==> src/rtl/manual_drive.sv <==
// Manual-mode driving controller: gear/pedal FSM, illegal-operation power-off
// pulse, turn-signal blinking and saturating mileage accumulation.
module manual_drive #(
  parameter int BLINK_DIV = 250,
  parameter int MILE_DIV  = 50,
  parameter int MILE_W    = 20
) (
  input  logic              clk,
  input  logic              rst_n,
  input  logic [1:0]        mode,
  input  logic              throttle,
  input  logic              clutch,
  input  logic              brake,
  input  logic              reverse,
  input  logic              turn_left,
  input  logic              turn_right,
  output logic [1:0]        drive_state,
  output logic              power_off,
  output logic              reversing,
  output logic              left_led,
  output logic              right_led,
  output logic [MILE_W-1:0] mileage
);

  localparam int BW = (BLINK_DIV > 1) ? $clog2(BLINK_DIV) : 1;
  localparam int MW = (MILE_DIV > 1) ? $clog2(MILE_DIV) : 1;

  typedef enum logic [1:0] {
    NOT_STARTING = 2'b00,
    STARTING     = 2'b01,
    MOVING       = 2'b10
  } state_t;

  state_t          state, state_nxt;
  logic            kill, reverse_q, phase, illegal, active, turn_req;
  logic [BW-1:0]   blink_cnt;
  logic [MW-1:0]   mile_cnt;

  function automatic logic [MILE_W-1:0] sat_inc(input logic [MILE_W-1:0] v);
    return (&v) ? v : v + 1'b1;
  endfunction

  // rst_n gates active so outputs read 0 while reset is held, whatever mode says
  assign active      = rst_n & (mode == 2'b01) & ~kill;
  assign turn_req    = turn_left | turn_right;
  assign reversing   = reverse & active;
  assign left_led    = active & turn_left & phase;
  assign right_led   = active & turn_right & phase;
  assign drive_state = state;

  always_comb begin
    state_nxt = state;
    illegal   = 1'b0;
    if (!active) begin
      state_nxt = NOT_STARTING;
    end else begin
      case (state)
        NOT_STARTING: begin
          if (throttle && !clutch)                 illegal   = 1'b1;
          else if (throttle && clutch && !brake)   state_nxt = STARTING;
        end
        STARTING: begin
          if (brake)                               state_nxt = NOT_STARTING;
          else if (throttle && !clutch)            state_nxt = MOVING;
        end
        MOVING: begin
          if ((reverse != reverse_q) && !clutch) begin
            illegal   = 1'b1;
            state_nxt = NOT_STARTING;
          end
          else if (brake)                          state_nxt = NOT_STARTING;
          else if (clutch || !throttle)            state_nxt = STARTING;
        end
        default:                                   state_nxt = NOT_STARTING;
      endcase
    end
  end

  always_ff @(posedge clk or negedge rst_n) begin
    if (!rst_n) begin
      state     <= NOT_STARTING;
      power_off <= 1'b0;
      kill      <= 1'b0;
      reverse_q <= 1'b0;
    end else begin
      state     <= state_nxt;
      power_off <= active & illegal;
      reverse_q <= reverse;
      if (mode != 2'b01)          kill <= 1'b0;
      else if (active && illegal) kill <= 1'b1;
    end
  end

  // Idle blinker parks with phase high so a new request lights at once
  always_ff @(posedge clk or negedge rst_n) begin
    if (!rst_n) begin
      blink_cnt <= '0;
      phase     <= 1'b1;
    end else if (active && turn_req) begin
      if (blink_cnt == BW'(BLINK_DIV - 1)) begin
        blink_cnt <= '0;
        phase     <= ~phase;
      end else begin
        blink_cnt <= blink_cnt + 1'b1;
      end
    end else begin
      blink_cnt <= '0;
      phase     <= 1'b1;
    end
  end

  always_ff @(posedge clk or negedge rst_n) begin
    if (!rst_n) begin
      mile_cnt <= '0;
      mileage  <= '0;
    end else if (active && state == MOVING) begin
      if (mile_cnt == MW'(MILE_DIV - 1)) begin
        mile_cnt <= '0;
        mileage  <= sat_inc(mileage);
      end else begin
        mile_cnt <= mile_cnt + 1'b1;
      end
    end else begin
      mile_cnt <= '0;
    end
  end

endmodule

==> config.mk <==
export PLATFORM = ihp-sg13g2
export DESIGN_NAME = manual_drive
export DESIGN_NICKNAME = d
export VERILOG_FILES = /design/src/rtl/manual_drive.sv
export SDC_FILE = /design/constraint.sdc
export NUM_CORES = 1
export LEC_CHECK = 0
export ABC_AREA = 1
export BUFFER_PORTS_ARGS = -buffer_cell sg13g2_buf_2
export CAP_MARGIN = 5
export CORE_ASPECT_RATIO = 1.2
export CORE_MARGIN = 18
export CORE_UTILIZATION = 58
export CTS_BUF_LIST = sg13g2_buf_4
export DETAILED_ROUTE_END_ITERATION = 8
export HOLD_SLACK_MARGIN = 0.05
export PLACE_DENSITY_LB_ADDON = 0.25
export SLEW_MARGIN = 20
export SYNTH_ARGS = -nofsm -noshare
export SYNTH_HDL_FRONTEND = slang
export SYNTH_SLANG_ARGS = --single-unit
export TNS_END_PERCENT = 20
==> constraint.sdc <==
create_clock -name clk -period 2.7 [get_ports clk]
set_input_delay 0 -clock clk [delete_from_list [all_inputs] [get_ports clk]]
set_output_delay 0 -clock clk [all_outputs]
set_load 0.01 [all_outputs]
Yosys cells after proc, flatten, opt, wreduce, memory -nomap -nowiden
Index checks and enable logic that the tools add are counted.
Widths: inputs -> output; s select.
{"block": "classes", "add_sub_neg": 3, "n_eq_ne": 12, "n_mux": 21, "n_bitwise": 12, "reduce_logical": 16}
{"operator": "$add 20x1->20 const B", "count": 1}
{"operator": "$reduce_and 20->1", "count": 1}
{"operator": "$mux 2", "count": 8}
{"operator": "$mux 8", "count": 2}
{"operator": "$mux 6", "count": 2}
{"operator": "$add 8x1->8 const B", "count": 1}
{"operator": "$and 1x1->1", "count": 8}
{"operator": "$eq 8x8->1 const B", "count": 1}
{"operator": "$logic_and 1x1->1", "count": 7}
{"operator": "$mux 1", "count": 7}
{"operator": "$add 6x1->6 const B", "count": 1}
{"operator": "$eq 6x6->1 const B", "count": 1}
{"operator": "$ne 3x3->1 const B", "count": 2}
{"operator": "$pmux 2 s3", "count": 1}
{"operator": "$ne 5x5->1 const B", "count": 1}
{"operator": "$eq 2x1->1 const B", "count": 2}
{"operator": "$ne 2x1->1 const B", "count": 2}
{"operator": "$ne 4x4->1 const B", "count": 1}
{"operator": "$reduce_and 4->1", "count": 1}
{"operator": "$logic_not 1->1", "count": 3}
{"operator": "$not 1->1", "count": 3}
{"operator": "$reduce_and 3->1", "count": 1}
{"operator": "$eq 2x2->1 const B", "count": 1}
{"operator": "$logic_not 2->1", "count": 1}
{"operator": "other kinds (5)", "count": 5}
{"block": "word_totals", "ff_bits": 40, "inputBits": 10, "output_inout_bits": 26, "wordCells": 72}

Longest topological paths before layout
Gate-level depths: netlist of run 1.
{"block": "logic_depth", "depth_word": 8, "depth_mapped": 14}

Worst setup path before layout of run 1
No wires, ideal clock.
{"block": "synth_path", "kind": "reg2reg", "from": "register mileage[0]", "to": "register mileage[10]", "setup_time_ns": 0.119, "arrival_ns": 1.938, "setup_slack_ns": 0.643, "stages_incl_launch_ff": 15, "path_buffers": 2, "synth_period_minus_slack_ns": 2.057, "path_cell_list": "dfrbpq_1 > nand2_2 > nor3_2 > nand4_1 > nor3_2 > nand4_1 > nor3_2 > nand3_1 > nor3_2 > nand3_1 > buf_4 > nand2_2 > buf_8 > nand2_2 > nand2_2"}
{"block": "synth_between", "elab_chain_len": 3, "elab_cells_between_ends": 4, "cone_classes": "add/sub: 1; bitwise: 1; reduce/logical: 2"}
{"item": "start, declared", "line": "22", "rtl": "output logic [MILE_W-1:0] mileage"}
{"item": "start signal, assigned", "line": "119", "rtl": "mileage <= sat_inc(mileage);"}
{"item": "branches (longest 3 deep; another with $add 20x1->20)"}
Parallel ways; which one is timed is not known.
A chain may end at the register's enable or synchronous reset.

Worst setup path after layout of run 1
{"block": "layout_path", "from": "register mileage[0]", "to": "register mileage[0]"}
Same word-level chain as after synthesis.

==> key figures, run 1 <==
Run status
  • Outcome: finished, final reports clean

Setup path
  • Delay-heaviest family, CP: simple AND/OR/NAND/NOR gates
  • Kind of critical path: flop to flop
  • CP max-delay cell: dfrbpq_1
  • Top cell by count, worst path: nor3_2
  • Worst EP arrival: 2.53 ns
  • CP Launch Type: flop
  • Delay of the slowest cell on the worst path: 0.23 ns
  • Critical path required time: 2.81 ns
  • Kind of end point of the critical path: flop
  • CP Cell Sequence: nand2_2 > nor3_2 > nand4_1 > buf_2 > nor3_2 > nand4_1 > nor3_2 > nand3_1 > nor3_2 > nand3_1 > buf_1 > buf_1 > nand3_1 > nand2_1
  • Buf/Inv on CP: 3
  • Critical path peak fanout: 8

Logic synthesis
  • Synth top area share: 51.8%
  • Syn Area/Cell: 15.4 um^2
  • Area leader, netlist: dfrbpq_1
  • Post-synthesis sequential area ratio: 51.8%
  • Cell with the most instances after synthesis: dfrbpq_1
  • Seq cells post-synth: 40
  • Synth area leaders: dfrbpq_1 52%, nand2_2 6.3%, nand3_1 6.0%
  • Post-Syn Area: 3780 um^2
  • Synth Instances: 246
  • Syn Nets: 256
  • Yosys cell types: 24
  • Syn. warnings: 1
  • Top FF cell, synth: dfrbpq_1
  • Synth top cells by count: 40 x dfrbpq_1, 32 x inv_1, 29 x nand2_1, 25 x nand3_1, 25 x nor2_1

Timing
  • Final period util: 89.8%
  • Final hold slack: 0.0926 ns
  • Max-slew violations: 0
  • Final setup fails: 0
  • Final hold vios: 0
  • Pins over their fanout limit: 0
  • Max Fclk: 412 MHz
  • Fin Clk Skew: 0.00432 ns
  • Final period demand of the worst path: 2.42 ns
  • Worst Tran Pin Value: 0.282 ns
  • Relative slew slack: 88.7%

Routing
  • First DRT Iteration DRCs: 93
  • Antenna-violating nets left: 0
  • # DRC: 0
  • WL per Instance: 19.3 um
  • Vias post-DR: 1699
  • Via density: 5.48
  • DR pass1 iterations: 4
  • Final WL: 5990 um

Clock tree
  • # clock sinks: 40
  • Clock buffer count from CTS: 9
  • CTS Buffer Depth: 2
  • Root Buffer: buf_4
  • Cts repair resizes: 0
  • TritonCTS clock tree: built
  • Clock Latency Late Sink: 0.22 ns
  • Clk pin slew, worst setup/hold paths: 0.04 ns
  • H-tree level count: 3

Global route
  • Largest net degree at the start of global routing: 9
  • Initial antenna violation count: 0
  • Remaining global-route overflow: 0
  • Vias in the first global route: 1690
  • Gr usage total: 6.65%
  • First-pass GRT wire length: 10000 um

Worst hold path
  • Hold WC Path Type: input pin to flop

Floorplan
  • Initial core utilization: 59.2%
  • Num rows: 23
  • Core Region: 6380 um^2
  • Tap cells: 0
  • Chip Width: 110 um
  • Die Height: 124 um
  • Die area: 13600 um^2
  • I/O Pins: 36

Placed design
  • Placed Cells: 288
  • PortBufs: 35
  • Final HPWL DP: 4630 um
  • Routability congestion estimate: 0.511

Final layout
  • Final net count: 322
  • Area Growth Syn to Fin: 17.2%
  • Non-filler instance count after layout: 310
  • # diodes: 0
  • Share of layout cells above drive strength 1: 22.9%
  • Finished Core Util: 69.4%

Pwr
  • Clock network fraction of total power: 22.4%
  • Internal power: 0.000937 W
  • Sw Ratio: 12.8%
  • LEAKAGE: 146 nW
  • VDD IR-drop max: 2.07 mV
  • Psw: 0.000137 W
  • Pwr dens: 242 nW/um^2
  • Logic pwr share: 2.9%
  • Sequential Power Share: 74.6%

Flow run
  • Max-cap violations: 0
## power groups by stage
stage / Clock, W / Sequential [W] / Combinational [W]
2_1_floorplan: 0 / 0.000812 / 0.00000785
3_3_place_gp: 0 / 0.000811 / 0.0000248
3_5_place_dp: 0 / 0.000811 / 0.0000255
4_1_cts: 0.000250 / 0.000802 / 0.0000308
5_1_grt: 0.000273 / 0.000801 / 0.0000353
6_report: 0.000241 / 0.000802 / 0.0000315
## stage by stage
| stage | total power (W) | worst slack [ns] | instance area [um^2] | setup TNS, ns |
|---|---|---|---|---|
| 5_1_grt | 0.00111 | -0.00642 | 4430 | -0.0130 |
| 2_1_floorplan | 0.000819 | 0.643 | 3780 | 0 |
| 3_5_place_dp | 0.000837 | 0.235 | 4120 | 0 |
| 3_3_place_gp | 0.000836 | 0.320 | 4120 | 0 |
| 4_1_cts | 0.00108 | 0.230 | 4380 | 0 |
| 6_report | 0.00107 | 0.275 | 4430 | 0 |
## registers in the layout, summed over array words and instances (netlist names)
register,flops
phase,1
drive_state,2
mileage,20
blink_cnt,8
power_off,1
mile_cnt,6
kill,1
reverse_q,1
## worst min-delay path, delay by kind of cell
kind	cells	cell delay [ns]
AO/OA/AOI/OAI	1	0.11
buffers and inverters	2	0.12
AND/OR/NAND/NOR	1	0.06
## path summary, 6_finish.rpt
check | startpoint | end | slack, ns | cells past startpoint
min | clutch | power_off$_DFF_PN0_ | 0.09 | 4
min reg2reg | blink_cnt[0]$_DFF_PN0_ | blink_cnt[0]$_DFF_PN0_ | 0.29 | 1
max in group asynchronous | rst_n | mileage[8]$_DFFE_PN0P_ | 1.65 | 5
max reg2reg | mileage[0]$_DFFE_PN0P_ | mileage[0]$_DFFE_PN0P_ | 0.28 | 14
max | mileage[0]$_DFFE_PN0P_ | mileage[0]$_DFFE_PN0P_ | 0.28 | 14
min in group asynchronous | rst_n | phase$_DFFE_PN1P_ | 0.35 | 2
## layer usage
metal / global-route usage [%] / wire (um)
Metal4: 0 / 147
Metal2: 19.4 / 3520
Metal3: 8.72 / 2320
Metal5: 0 / 0
## layout by cell type, fill, tap and decap left out, drive strengths merged
cell,count
nor2b,8
nand2,51
buf,60
a22oi,1
nor2,25
and2,3
o21ai,7
nand2b,2
xnor2,6
a21oi,9
xor2,5
dlygate4sd3,9
inv,32
nor4,2
dfrbpq,40
and3,2
or2,1
nand4,4
nand3,25
nor3,18
## repair_timing
action,4_1_cts,5_1_grt
hold endpoints to repair,8,1
setup buffers,0,4
hold buffers,8,1
setup endpoints to repair,0,13
## cell families after synthesis
family	after synthesis	share of synthesized area, %
buffers and inverters	37	6.24
XOR/XNOR	11	4.22
flip-flops	40	51.8
AND/OR/NAND/NOR	141	33.6
AO/OA/AOI/OAI	17	4.13
## layout make-up
| cell class | instances | area [um^2] |
|---|---|---|
| clock buffer | 9 | 131 |
| fill | 311 | 1950 |
| inverter | 32 | 174 |
| multi-input combinational | 169 | 1580 |
| sequential | 40 | 1960 |
| timing repair buffer | 60 | 582 |
Power figures use the tool's default switching activity.
==> run 2, diff against run 1 <==
--- a/config.mk
+++ b/config.mk
@@ -5,12 +5,12 @@
 export SDC_FILE = /design/constraint.sdc
 export NUM_CORES = 1
 export LEC_CHECK = 0
-export ABC_AREA = 1
+export ABC_AREA = 0
 export BUFFER_PORTS_ARGS = -buffer_cell sg13g2_buf_2
 export CAP_MARGIN = 5
 export CORE_ASPECT_RATIO = 1.2
 export CORE_MARGIN = 18
-export CORE_UTILIZATION = 58
+export CORE_UTILIZATION = 57
 export CTS_BUF_LIST = sg13g2_buf_4
 export DETAILED_ROUTE_END_ITERATION = 8
 export HOLD_SLACK_MARGIN = 0.05
==> run 2 against run 1 <==
Synthesized cell count is 22% lower. Non-clock buffer count is 10 lower. Clock-buffer cell count stayed put. Final area is 7.1% lower. Combinational power is 2% higher. Worst setup slack better by 0.80 ns. Sequential cell count stayed put. Critical path depth is 9 lower. Sequential share of layout area is 3.4 points higher. Die area is 4.0% lower. Critical endpoint is now mileage[17]$_DFFE_PN0P_.
==> key figures, run 2 <==
Routing
  • WL per Instance: 23.2 um
  • # DRC: 0
  • Vias post-DR: 1513
  • First DRT Iteration DRCs: 88
  • Antenna-violating nets left: 0
  • Via density: 6.10
  • Final WL: 5760 um
  • DR pass1 iterations: 4

Clock tree
  • CTS Buffer Depth: 2
  • H-tree level count: 3
  • Clock Latency Late Sink: 0.22 ns
  • Cts repair resizes: 0
  • # clock sinks: 40
  • Clock buffer count from CTS: 9
  • Clk pin slew, worst setup/hold paths: 0.04 ns
  • Root Buffer: buf_4
  • TritonCTS clock tree: built

Setup path
  • CP Cell Sequence: nor2b_1 > nand4_1 > nor4_2 > nand4_1 > mux2_1
  • Critical path peak fanout: 8
  • Critical path required time: 2.80 ns
  • CP max-delay cell: nand4_1
  • Kind of critical path: flop to flop
  • Crit path from: mile_cnt[0]$_DFF_PN0_
  • Worst EP arrival: 1.73 ns
  • CP Launch Type: flop
  • RR Startpoint: mile_cnt[0]$_DFF_PN0_
  • Kind of end point of the critical path: flop
  • Delay of the slowest cell on the worst path: 0.39 ns
  • Buf/Inv on CP: 0
  • Delay-heaviest family, CP: simple AND/OR/NAND/NOR gates
  • Top cell by count, worst path: nand4_1

Timing
  • Final setup fails: 0
  • Pins over their fanout limit: 0
  • Relative slew slack: 82.8%
  • Unrepaired setup endpoints after global routing: no
  • Max Fclk: 616 MHz
  • Fin Clk Skew: 0.00471 ns
  • Final hold slack: 0.0622 ns
  • Final period util: 60.2%
  • Final period demand of the worst path: 1.62 ns
  • Max-slew violations: 0
  • Final hold vios: 0
  • Worst Tran Pin Value: 0.431 ns
  • Fin Setup TNS: 0 ns

Logic synthesis
  • Yosys cell types: 29
  • Post-synthesis compound-gate area fraction: 4.15%
  • Post-synthesis xor/xnor area fraction: 10.8%
  • Syn. warnings: 1
  • Synth Instances: 192
  • Syn Nets: 202
  • Top FF cell, synth: dfrbpq_1
  • Synth area leaders: dfrbpq_1 56%, xnor2_1 6.2%, nor2_1 4.8%
  • Synth top cells by count: 40 x dfrbpq_1, 23 x nor2_1, 15 x xnor2_1, 14 x nand2_1, 11 x xor2_1
  • Post-Syn Area: 3500 um^2
  • Cell with the most instances after synthesis: dfrbpq_1
  • Multiplexer share of the synthesized area: 1.04%
  • Simple-Gate Fraction of Synth Area: 25.8%
  • Post-synthesis sequential area ratio: 56.0%
  • Area leader, netlist: dfrbpq_1
  • Main combinational cell family by area after synthesis: simple AND/OR/NAND/NOR gates
  • Syn Area/Cell: 18.2 um^2
  • Seq cells post-synth: 40
  • Synth top area share: 56.0%

Floorplan
  • I/O Pins: 36
  • Initial core utilization: 59.2%
  • Tap cells: 0
  • Die area: 13100 um^2
  • Core Region: 5910 um^2
  • Chip Width: 108 um
  • Num rows: 22
  • Die Height: 122 um

Final layout
  • Reg area: 1960 um^2
  • Final net count: 260
  • Biggest register: mileage
  • Commonest cells after routing, fill and taps aside: 40 x dfrbpq_1, 35 x buf_2, 23 x nor2_1
  • Filler instances: 275
  • Area Growth Syn to Fin: 17.6%
  • # diodes: 0
  • Largest register FFs: 20
  • Share of layout cells above drive strength 1: 19.4%
  • Multi-input combinational cell area: 1460 um^2
  • Commonest non-fill, non-tap cell in the layout: dfrbpq_1
  • Biggest regs: mileage: 20 flops, blink_cnt: 8 flops, mile_cnt: 6 flops

Placed design
  • PortBufs: 35
  • Routability congestion estimate: 0.512
  • Final HPWL DP: 4370 um

Global route
  • Vias in the first global route: 1485
  • Remaining global-route overflow: 0
  • Largest net degree at the start of global routing: 9
  • Initial antenna violation count: 0
  • Gr usage total: 6.73%
  • First-pass GRT wire length: 9420 um

Pwr
  • Design Power: 0.00107 W
  • Pwr dens: 261 nW/um^2
  • LEAKAGE: 136 nW
  • VDD IR-drop max: 1.47 mV

Run status
  • Outcome: finished, final reports clean

Worst hold path
  • Hold WC Path Type: input pin to flop
  • Hold_sp: turn_left

Flow run
  • Max-cap violations: 0
==> run 2: cell types whose count changed after synthesis, moves of 4 or more <==
cell	previous run	this run
nand2_1	29	14
xnor2_1	6	15
inv_1	32	10
nor3_1	14	4
nand4_1	4	9
nand3_1	25	9
nor3_2	4	0
xor2_1	5	11
nand2_2	22	0
==> run 2: layout make-up <==
cell class	instances	share of cell area, %
multi-input cells	139	35.5
flip-flops and latches	40	47.6
repair buffers	50	12.3
clock buffers	9	3.17
inverters	10	1.32
==> run 2: path summary, 6_finish.rpt <==
| check | endpoint | slack [ns] | cells past startpoint |
|---|---|---|---|
| max in group asynchronous | mileage[5]$_DFFE_PN0P_ | 1.52 | 5 |
| max reg2reg | mileage[17]$_DFFE_PN0P_ | 1.08 | 5 |
| min reg2reg | mileage[19]$_DFFE_PN0P_ | 0.31 | 2 |
| max | mileage[17]$_DFFE_PN0P_ | 1.08 | 5 |
| min | blink_cnt[0]$_DFF_PN0_ | 0.06 | 3 |
| min in group asynchronous | blink_cnt[7]$_DFF_PN0_ | 0.39 | 2 |
==> run 2: power by group <==
group          total (W)  internal (W)  switching [W]
sequential      0.000796      0.000794     0.00000103
combinational  0.0000320     0.0000146      0.0000174
clock           0.000245      0.000122       0.000123
==> run 2: layer usage <==
layer / GRT usage (%) / routed length, um / vias to the layer above
Metal1: - / - / 800
Metal3: 9.03 / 2300 / 38
Metal2: 18.8 / 3280 / 675
Metal4: 0.335 / 186 / 0
Metal5: 0 / 0 / -
==> run 2: worst reg2reg max path: stages, from the launching register on <==
cell      delay (ns)
dfrbpq_1        0.24
nor2b_1         0.13
nand4_1         0.39
nor4_2          0.38
nand4_1         0.21
mux2_1          0.16
==> run 2: cells by family after synthesis <==
group           Yosys count
flops                    40
simple gates             96
compound gates           15
mux                       2
buf+inv                  13
xor+xnor                 26
==> run 2: timing repair <==
| action | in CTS | in global routing |
|---|---|---|
| endpoints found under the setup margin | 0 | 0 |
| hold buffers | 9 | 0 |
| hold endpoints to repair | 10 | 0 |
| setup buffers | 0 | 0 |
==> run 2: stage by stage <==
step / utilization, % / setup slack, ns / std cells / area (um^2)
2_1_floorplan: - / 1.41 / 192 / 3500
3_3_place_gp: 65.0 / 1.18 / 230 / 3840
3_5_place_dp: 65.0 / 1.11 / 230 / 3840
4_1_cts: 69.7 / 1.09 / 248 / 4120
5_1_grt: 69.7 / 0.936 / 248 / 4120
6_report: 69.7 / 1.08 / 248 / 4120
==> run 3, diff against run 2 <==
--- a/config.mk
+++ b/config.mk
@@ -10,7 +10,7 @@
 export CAP_MARGIN = 5
 export CORE_ASPECT_RATIO = 1.2
 export CORE_MARGIN = 18
-export CORE_UTILIZATION = 57
+export CORE_UTILIZATION = 51
 export CTS_BUF_LIST = sg13g2_buf_4
 export DETAILED_ROUTE_END_ITERATION = 8
 export HOLD_SLACK_MARGIN = 0.05
==> constraint.sdc (replaced) <==
create_clock -name clk -period 1.4 [get_ports clk]
set_input_delay 0 -clock clk [delete_from_list [all_inputs] [get_ports clk]]
set_output_delay 0 -clock clk [all_outputs]
set_load 0.01 [all_outputs]
==> run 3 against run 2 <==
Final area is 3.4% higher. Clock skew is 0.00090 ns lower. Wire length grew 3.0%. Critical path type is now input pin to flop. Highest routed layer is now Metal5.
==> key figures, run 3 (same netlist as run 2, synthesis figures left out) <==
Final layout
  • Area Growth Syn to Fin: 21.6%
  • Final net count: 279
  • Commonest non-fill, non-tap cell in the layout: buf_2
  • Commonest cells after routing, fill and taps aside: 37 x buf_2, 36 x dfrbpq_1, 24 x buf_1
  • Share of layout cells above drive strength 1: 20.2%
  • Multi-input combinational cell area: 1460 um^2
  • Filler instances: 330
  • Biggest regs: mileage: 20 flops, blink_cnt: 8 flops, mile_cnt: 6 flops
  • Largest register FFs: 20
  • Biggest register: mileage
  • # diodes: 0
  • Reg area: 1970 um^2
  • Finished Core Util: 64.9%

Setup path
  • Kind of end point of the critical path: flop
  • RR Startpoint: mileage[8]$_DFFE_PN0P_
  • Worst Reg-to-Reg Cells: 6
  • Critical path required time: 1.51 ns
  • RR Endpoint: mileage[13]$_DFFE_PN0P_
  • Critical path peak fanout: 4
  • CP Launch Type: input pin
  • Worst EP arrival: 1.44 ns
  • Reg2reg setup slack: 0.11 ns
  • Kind of critical path: input pin to flop

Pwr
  • Pwr dens: 488 nW/um^2
  • Design Power: 0.00208 W
  • LEAKAGE: 166 nW
  • VDD IR-drop max: 3.88 mV

Clock tree
  • TritonCTS clock tree: built
  • Root Buffer: buf_4
  • Clock buffer count from CTS: 9
  • Clk pin slew, worst setup/hold paths: 0.04 ns
  • # clock sinks: 40
  • H-tree level count: 3
  • CTS Buffer Depth: 2
  • Clock Latency Late Sink: 0.22 ns

Timing
  • Max Fclk: 751 MHz
  • Fin Setup TNS: 0 ns
  • Unrepaired setup endpoints after global routing: yes
  • Max-slew violations: 0
  • Final hold vios: 0
  • Final setup fails: 0
  • Final hold slack: 0.0789 ns
  • Worst Tran Pin Value: 0.256 ns
  • Final period demand of the worst path: 1.33 ns
  • Relative slew slack: 89.8%
  • Pins over their fanout limit: 0
  • Worst Slack Setup Final: 0.0678 ns
  • Final period util: 95.2%
  • Fin Clk Skew: 0.00381 ns

Worst hold path
  • Hold_sp: turn_left
  • Hold Path Depth: 3
  • Worst Hold End: blink_cnt[0]$_DFF_PN0_
  • Hold WC Path Type: input pin to flop

Routing
  • Final WL: 5940 um
  • WL per Instance: 22.2 um
  • Antenna-violating nets left: 0
  • DR pass1 iterations: 4
  • Via density: 5.69
  • First DRT Iteration DRCs: 47
  • # DRC: 0
  • Vias post-DR: 1519

Floorplan
  • Die Height: 127 um
  • Chip Width: 112 um
  • Initial core utilization: 53.4%
  • I/O Pins: 36
  • Tap cells: 0
  • Die area: 14100 um^2
  • Core Region: 6550 um^2
  • Num rows: 23

Placed design
  • Pre-CTS setup slack: 0.0944 ns
  • Routability congestion estimate: 0.515
  • Final HPWL DP: 4410 um
  • PortBufs: 35

Run status
  • Outcome: finished, final reports clean

Global route
  • Gr usage total: 6.22%
  • Largest net degree at the start of global routing: 9
  • Remaining global-route overflow: 0
  • Vias in the first global route: 1536
  • Initial antenna violation count: 0
  • First-pass GRT wire length: 9570 um

Flow run
  • Max-cap violations: 0
## run 3: cell types whose count changed in the layout (fill, tap and decap cells not counted), sizes merged
| cell | delta |
|---|---|
| dlygate4sd3 | -1 |
| buf | +20 |
## run 3: per-layer routing
layer / track usage, % / vias to the layer above / wire [um]
Metal1: - / 838 / -
Metal2: 17.0 / 651 / 3420
Metal3: 8.92 / 28 / 2410
Metal4: 0 / 2 / 93
Metal5: 0 / - / 6
## run 3: area by class of cell
class / instances / share of cell area (%)
Clock buffer: 9 / 3.07
Inverter: 10 / 1.28
Multi-Input combinational cell: 139 / 34.4
Sequential cell: 40 / 46.2
Timing Repair Buffer: 69 / 15.1
## run 3: power by group
| part | internal, W | switching [W] |
|---|---|---|
| combinational | 0.0000270 | 0.0000335 |
| clock | 0.000235 | 0.000245 |
| sequential | 0.00153 | 0.00000194 |
| total | 0.00180 | 0.000281 |
## run 3: how the worst max path moves through the flow
stage	end	slack, ns	from	cells past startpoint
floorplan	mileage[17]$_DFFE_PN0P_	0.11	mileage[0]$_DFFE_PN0P_	5
global placement	mileage[3]$_DFFE_PN0P_	0.10	drive_state[0]$_DFFE_PN0P_	6
detailed placement	mileage[13]$_DFFE_PN0P_	0.09	mileage[8]$_DFFE_PN0P_	6
CTS	mileage[13]$_DFFE_PN0P_	0.07	mileage[3]$_DFFE_PN0P_	6
global route	mileage[13]$_DFFE_PN0P_	-0.003	mileage[2]$_DFFE_PN0P_	6
finish	drive_state[0]$_DFFE_PN0P_	0.07	mode[0]	8
## run 3: timing repair
| item | CTS | global route |
|---|---|---|
| setup buffers | 0 | 5 |
| setup endpoints to repair | 0 | 3 |
| resized for setup | 0 | 6 |
| endpoints found under the hold margin | 5 | 0 |
| hold buffers | 8 | 0 |
## run 3: worst max-delay path: stages
cell           delay, ns
dlygate4sd3_1       0.34
buf_2               0.08
nor2b_1             0.14
nand2_1             0.13
or4_1               0.18
a21oi_1             0.09
a221oi_1            0.07
dlygate4sd3_1       0.40
## run 3: per-stage QoR
step	area (um^2)	std cells
floorplan	3500	192
global placement	3950	245
detailed placement	3950	245
CTS	4210	262
global route	4250	267
finish	4250	267
